**src/rtl/bitrev_reorder_if.sv**
```systemverilog
// Sample stream between the last SDF stage, the bit-reverse reorder buffer and its consumer.
// Optional bypass control exists only when BITREV_REORDER_BYPASS_EN is defined.
interface bitrev_reorder_if #(parameter int W = 16);
  logic [2*W-1:0] ip;
  logic           start_ip;
  logic [2*W-1:0] op;
  logic           op_valid;
  logic           start_op;
`ifdef BITREV_REORDER_BYPASS_EN
  logic           bypass;
`endif

  modport master (
`ifdef BITREV_REORDER_BYPASS_EN
    output bypass,
`endif
    output ip, start_ip,
    input  op, op_valid, start_op
  );

  modport slave (
`ifdef BITREV_REORDER_BYPASS_EN
    input  bypass,
`endif
    input  ip, start_ip,
    output op, op_valid, start_op
  );
endinterface

```
**src/rtl/bitrev_reorder.sv**
```systemverilog
// Ping-pong frame buffer that replays bit-reversed FFT output frames in natural order.
// Defining BITREV_REORDER_BYPASS_EN adds a per-frame bypass (identity read order).
module bitrev_reorder #(
  parameter int N = 3,
  parameter int W = 16
) (
  input  logic         clk,
  input  logic         rst,
  bitrev_reorder_if.slave bus
);
  localparam int unsigned DEPTH = 1 << N;
  localparam logic [N-1:0] LAST = '1;

  typedef enum logic {W_IDLE, W_FILL}  wr_state_t;
  typedef enum logic {R_IDLE, R_DRAIN} rd_state_t;

  logic [2*W-1:0] mem [2][DEPTH];

  wr_state_t    wr_state, wr_next;
  logic [N-1:0] wr_cnt, wr_cnt_next, wr_addr;
  logic         wr_bank, we, wr_done;
  logic         fc, fc_bank;

  rd_state_t    rd_state, rd_next;
  logic [N-1:0] rd_cnt, rd_rev, rd_addr;
  logic         rd_bank, rd_bypass;

  // Write side: a start_ip seen mid-fill restarts the frame at address 0 of the same bank.
  always_comb begin
    wr_next     = wr_state;
    wr_cnt_next = wr_cnt;
    wr_addr     = wr_cnt;
    we          = 1'b0;
    wr_done     = 1'b0;
    unique case (wr_state)
      W_IDLE: begin
        if (bus.start_ip) begin
          we          = 1'b1;
          wr_addr     = '0;
          wr_cnt_next = {{(N-1){1'b0}}, 1'b1};
          wr_next     = W_FILL;
        end
      end
      W_FILL: begin
        we = 1'b1;
        if (bus.start_ip) begin
          wr_addr     = '0;
          wr_cnt_next = {{(N-1){1'b0}}, 1'b1};
        end else begin
          wr_cnt_next = wr_cnt + 1'b1;
          if (wr_cnt == LAST) begin
            wr_done = 1'b1;
            wr_next = W_IDLE;
          end
        end
      end
      default: wr_next = W_IDLE;
    endcase
  end

  always_ff @(posedge clk) begin
    if (rst) begin
      wr_state <= W_IDLE;
      wr_cnt   <= '0;
      wr_bank  <= 1'b0;
      fc       <= 1'b0;
      fc_bank  <= 1'b0;
    end else begin
      wr_state <= wr_next;
      wr_cnt   <= wr_cnt_next;
      fc       <= wr_done;
      fc_bank  <= wr_bank;
      if (wr_done) wr_bank <= ~wr_bank;
    end
  end

  always_ff @(posedge clk) begin
    if (we) mem[wr_bank][wr_addr] <= bus.ip;
  end

  always_comb begin
    rd_rev = '0;
    for (int unsigned i = 0; i < N; i++) rd_rev[i] = rd_cnt[N-1-i];
  end

`ifdef BITREV_REORDER_BYPASS_EN
  assign rd_addr = rd_bypass ? rd_cnt : rd_rev;
`else
  assign rd_addr = rd_rev;
`endif

  // A new frame-complete always wins, so back-to-back frames drain without a gap.
  always_comb begin
    rd_next = rd_state;
    if (fc)                                        rd_next = R_DRAIN;
    else if (rd_state == R_DRAIN && rd_cnt == LAST) rd_next = R_IDLE;
  end

  always_ff @(posedge clk) begin
    if (rst) begin
      rd_state     <= R_IDLE;
      rd_cnt       <= '0;
      rd_bank      <= 1'b0;
      rd_bypass    <= 1'b0;
      bus.op       <= '0;
      bus.op_valid <= 1'b0;
      bus.start_op <= 1'b0;
    end else begin
      rd_state <= rd_next;
      if (fc) begin
        rd_bank <= fc_bank;
        rd_cnt  <= '0;
`ifdef BITREV_REORDER_BYPASS_EN
        rd_bypass <= bus.bypass;
`else
        rd_bypass <= 1'b0;
`endif
      end else if (rd_state == R_DRAIN) begin
        rd_cnt <= rd_cnt + 1'b1;
      end
      if (rd_state == R_DRAIN) begin
        bus.op       <= mem[rd_bank][rd_addr];
        bus.op_valid <= 1'b1;
        bus.start_op <= (rd_cnt == '0);
      end else begin
        bus.op_valid <= 1'b0;
        bus.start_op <= 1'b0;
      end
    end
  end
endmodule

```
**src/flat_wrapper.sv**
```systemverilog
// flat-port wrapper written by rule: the top's interface ports become plain ports
module bitrev_reorder_flat 
#(
  parameter int N = 3,
  parameter int W = 16
)
  (clk, rst, bus_ip, bus_start_ip, bus_op, bus_op_valid, bus_start_op);
  bitrev_reorder_if #(.W(W)) bus_i ();
  input  logic clk;
  input  logic rst;
  input wire logic [$bits(bus_i.ip)-1:0] bus_ip;
  input wire logic [$bits(bus_i.start_ip)-1:0] bus_start_ip;
  output wire logic [$bits(bus_i.op)-1:0] bus_op;
  output wire logic [$bits(bus_i.op_valid)-1:0] bus_op_valid;
  output wire logic [$bits(bus_i.start_op)-1:0] bus_start_op;
  assign bus_i.ip = bus_ip;
  assign bus_i.start_ip = bus_start_ip;
  assign bus_op = bus_i.op;
  assign bus_op_valid = bus_i.op_valid;
  assign bus_start_op = bus_i.start_op;
  bitrev_reorder #(.N(N), .W(W)) u_core (.clk(clk), .rst(rst), .bus(bus_i));
endmodule
```
**config.mk**
```make
export PLATFORM = ihp-sg13g2
export DESIGN_NAME = bitrev_reorder_flat
export DESIGN_NICKNAME = d
export VERILOG_FILES = /design/src/rtl/bitrev_reorder_if.sv /design/src/rtl/bitrev_reorder.sv /design/src/flat_wrapper.sv
export SDC_FILE = /design/constraint.sdc
export NUM_CORES = 1
export LEC_CHECK = 0
export BUFFER_PORTS_ARGS = -buffer_cell sg13g2_buf_1
export CAP_MARGIN = 40
export CORE_MARGIN = 24
export CORE_UTILIZATION = 66
export DETAILED_ROUTE_END_ITERATION = 8
export HOLD_SLACK_MARGIN = 0.02
export PLACE_DENSITY = 0.88
export SYNTH_ARGS = -nofsm -noshare
export SYNTH_HDL_FRONTEND = slang
export SYNTH_SLANG_ARGS = --single-unit
```
**constraint.sdc**
```tcl
create_clock -name clk -period 3.1 [get_ports clk]
set_input_delay 0 -clock clk [delete_from_list [all_inputs] [get_ports clk]]
set_output_delay 0 -clock clk [all_outputs]
set_load 0.02 [all_outputs]
```
# == Word-level counts from Yosys, hierarchy flattened ==
# Memories as Yosys holds them, arrays and structs flattened. A register that Yosys moved wholly into a read port is not among the register bits.
# Cells that the tools add are included.
# classes
addsub,2
n_lt_le_gt_ge,3
eq_ne,3
mux,24
bitwise,5
n_reduce_logical,6
# op_table
cell,n
two-way mux 256 bit,1
binary-select mux 32 bit (select 3 bit),1
demux 32 bit (select 3 bit),1
two-way mux 32 bit,3
two-way mux 1 bit,12
two-way mux 3 bit,3
"greater-or-equal comparator 4 bit, second input constant",2
inverter 3 -> 4 bit,2
"adder 3 x 1 -> 3 bit, second input constant",2
"equality test 3 bit, second input constant",2
one-hot mux 3 bit (2 select lines),1
"less-than comparator 4 x 1 -> 1 bit, second input constant",1
one-hot mux 1 bit (2 select lines),2
OR reduction 2 bit,2
logical NOT 3 bit,1
inverter 1 bit,3
logical AND 1 bit,2
"inequality test 2 bit, second input constant",1
nonzero test 2 bit,1
# totals
reg_bits,46
ramBits,512
out_inout_bits,34
n_memories,1
# mem_list
memory,words,word_bits,rd,rd_clocked_by_memory_dff,wr,line,source
u_core.mem,2,256,1,1,1,bitrev_reorder.sv:17,logic [2*W-1:0] mem [2][DEPTH];

# == Longest topological paths before layout ==
# depth
depth_word,7
mapped_depth,9
ltp_nobuf,4

# == Worst setup path before layout ==
# OpenSTA, ideal clock, no wires.
# synth_timing
path_kind,register to register
startpoint,register u_core.wr_state
endpoint,memory u_core.mem[1][10] (netlist bit)
setup_ns,0.122
arrival_ns,1.133
slack_ns,1.845
path_stages_with_launch,10
n_path_buf,5
synth_period_minus_slack_ns,1.255
cell_sequence,dfrbpq_1 buf_16 nor2b_2 buf_8 and4_1 buf_8 and2_2 buf_16 buf_16 mux2_1
# synth_between
elab_chain_len,4
# synth_rtl
item,line,source
"start, declared",bitrev_reorder.sv:19,"wr_state_t wr_state, wr_next;"
"start signal, assigned",bitrev_reorder.sv:69,wr_state <= wr_next;
inverter 1 bit,n/a,
one-hot mux 1 bit (2 select lines) (*),bitrev_reorder.sv:35,unique case (wr_state)
two-way mux 1 bit (*),bitrev_reorder.sv:78,if (we) mem[wr_bank][wr_addr] <= bus.ip;
two-way mux 256 bit (not written as such) (*),bitrev_reorder.sv:78,
"end, declared",bitrev_reorder.sv:17,
# Mark *: on every way between the ends. The rest lies on a longest branch, timed or not.

# == Final worst setup path ==
# layout_timing
startpoint,register u_core.wr_bank
endpoint,memory u_core.mem[0][104] (netlist bit)
# layout_rtl
item,line,source
"start, declared",bitrev_reorder.sv:21,"logic wr_bank, we, wr_done;"
"start signal, assigned",bitrev_reorder.sv:73,if (wr_done) wr_bank <= ~wr_bank;
# Straight into the memory's write port.

==> metrics.csv <==
metric,value,unit
grt_pass1_vias,16727,
seq_area,27400,um^2
vias,15777,
cts_buffers,87,
synth_area_leaders,"dfrbpq_1 (57%), mux2_1 (23%), mux4_1 (7.6%)",
gp_congestion,0.464,
min_path_type,input pin to flop,
die_area,101000,um^2
antenna_found_initial,0,
cts_resized,0,
grt_pass1_wl,131,mm
period_minus_slack,2.02,ns
required,3.39,ns
routed_wl,86.3,mm
tightest_slew,0.746,ns
synth-seq-area-share,57.3,%
hpwl,60.6,mm
synth.distinct_cells,30,
synth_top_area_cell,dfrbpq_1,
fillerInstances,2350,
grt_usage,11.0,%
ys_ff_latch,559,
status,"complete, but fails checks",
path_max_fanout,8,
grt_max_degree,17,
drt-vias-per-instance,6.24,
first_iter_violations,854,
layout_commonest_cell,mux2_1,
hold_violations,0,
drive_above_1_share,4.94,%
power_density,315,nW/um^2
root_buffer,buf_8,
power.total,17.6,mW
critPathKind,flop to flop,
yosysWarnings,1,
drc,0,
core_area,71100,um^2
ctsHoldBuffers,34,
ant_nets,0,
final_cell_mix,"mux2_1 (608), dfrbpq_1 (559), tiehi (559), buf_1 (272)",
cts_sinks,559,
clkLatencyLatePin,0.41,ns
p_leak,1400,nW
finalCritPeriodShare,65.0,%
nets,2555,
cts_tree,built,
clk_pin_slew_worst_paths,0.02,ns
first_pass_iters,5,
port_buffers,68,
fin_util,78.6,%
yosys.area.top_type_share,57.3,%
post-cts-setup-buffers,0,
netlist_area,47800,um^2
area_delta_synth_final,16.9,%
syn_inst,1757,
whs_path_depth,3,
wl_per_cell,34.1,um
slew_headroom,70.3,%
diodes,0,
vdd_ir_drop_max,8.51,mV
dieWidth,317,um
io_pins,69,
initial_core_util,67.2,%
multi_input_area,17400,um^2
n_tap_cell,0,
ff2ff_path_depth,6,
place_ws,1.14,ns
synth_top_flop_cell,dfrbpq_1,
syn_avg_cell_area,27.2,um^2
startpoint_type,flop,
setup_violations,0,
cts_max_level,4,
grt-ovfl-total,0,
endpoint_kind,flop,
drv_cap,0,
finalSetupTns,0,ns
rsz0062_at_grt,no,
arrival,2.30,ns
final_max_slew_viol_count,0,
cts_buffer_depth,3,
setup_ws,1.08,ns
die_h,317,um
violations,fanout limit,
rows,70,
fmax,496,MHz
drv_fanout,1,
finalClockSkew,0.0120,ns
==> logic make-up after synthesis <==
logic type                Yosys count  synth area share [%]
DFF                               559                  57.3
buffers and inverters             206                  6.28
and+or+nand+nor                   211                  4.21
xor gates and xnor gates            7                 0.212
muxes                             704                  30.7
AOI/OAI and AO/OA                  69                  1.31
other                               1                0.0152
==> power breakdown <==
part           switching [mW]  internal (mW)  total (mW)
Sequential              0.103           10.1        10.2
Clock                    2.19           4.52        6.71
Combinational           0.305          0.373       0.678
==> stage by stage <==
stage	area, um^2	cells	hold WS [ns]
floorplan	51900	2315	0.152
global placement	51000	2397	0.212
detailed placement	51000	2397	0.219
CTS	55900	2529	0.138
global route	55900	2529	0.131
finish	55900	2529	0.183
==> flip-flops by register name, indices dropped and copies added (netlist names), named ones only <==
| register | cells |
|---|---|
| u_core.bus.op | 32 |
| u_core.bus.op_valid | 1 |
| u_core.bus.start_op | 1 |
| u_core.fc | 1 |
| u_core.fc_bank | 1 |
| u_core.mem | 512 |
| u_core.rd_bank | 1 |
| u_core.rd_cnt | 3 |
| u_core.rd_state | 1 |
| u_core.wr_bank | 1 |
| u_core.wr_cnt | 3 |
| u_core.wr_state | 1 |
==> synthesized netlist by cell type, types with 4 or more instances <==
| library cell | number |
|---|---|
| buf_2 | 32 |
| nor2_1 | 6 |
| o21ai_1 | 33 |
| xor2_1 | 4 |
| nor2_2 | 9 |
| buf_4 | 28 |
| nand2b_1 | 68 |
| buf_1 | 85 |
| mux4_1 | 96 |
| nor2b_1 | 4 |
| dfrbpq_1 | 559 |
| a21oi_1 | 36 |
| nor3_1 | 6 |
| mux2_1 | 608 |
| and4_1 | 33 |
| buf_8 | 44 |
| nand2_1 | 69 |
| buf_16 | 14 |
==> layout make-up <==
type / instances / share of cell area [%]
sequential: 559 / 49.0
timing repair buffer: 319 / 4.73
clock inverter: 1 / 0.00973
tie: 559 / 7.26
inverter: 3 / 0.0292
multi-input combinational: 991 / 31.2
clock buffer: 97 / 7.83
==> routing by layer <==
| metal | GRT usage, % | wire (um) |
|---|---|---|
| Metal5 | 0 | 5 |
| Metal4 | 0.196 | 2330 |
| Metal3 | 15.8 | 34200 |
| Metal2 | 29.4 | 49700 |
==> final timing paths <==
check        slack (ns)            endpoint                from
max                1.08  u_core.mem[0][104]      u_core.wr_bank
max reg2reg        1.08  u_core.mem[0][104]      u_core.wr_bank
min reg2reg        0.31  u_core.mem[1][199]  u_core.mem[1][199]
min                0.18  u_core.mem[1][237]          bus_ip[13]
==> worst max-delay path, cell delays in order (launching register included) <==
cell and delay (ns):
dfrbpq_1 0.20, buf_1 0.14, nand2b_1 0.18, nor4_1 0.61, buf_2 0.33, buf_2 0.21
mux2_1 0.21
Note: power is estimated with default switching activity, not from simulation.
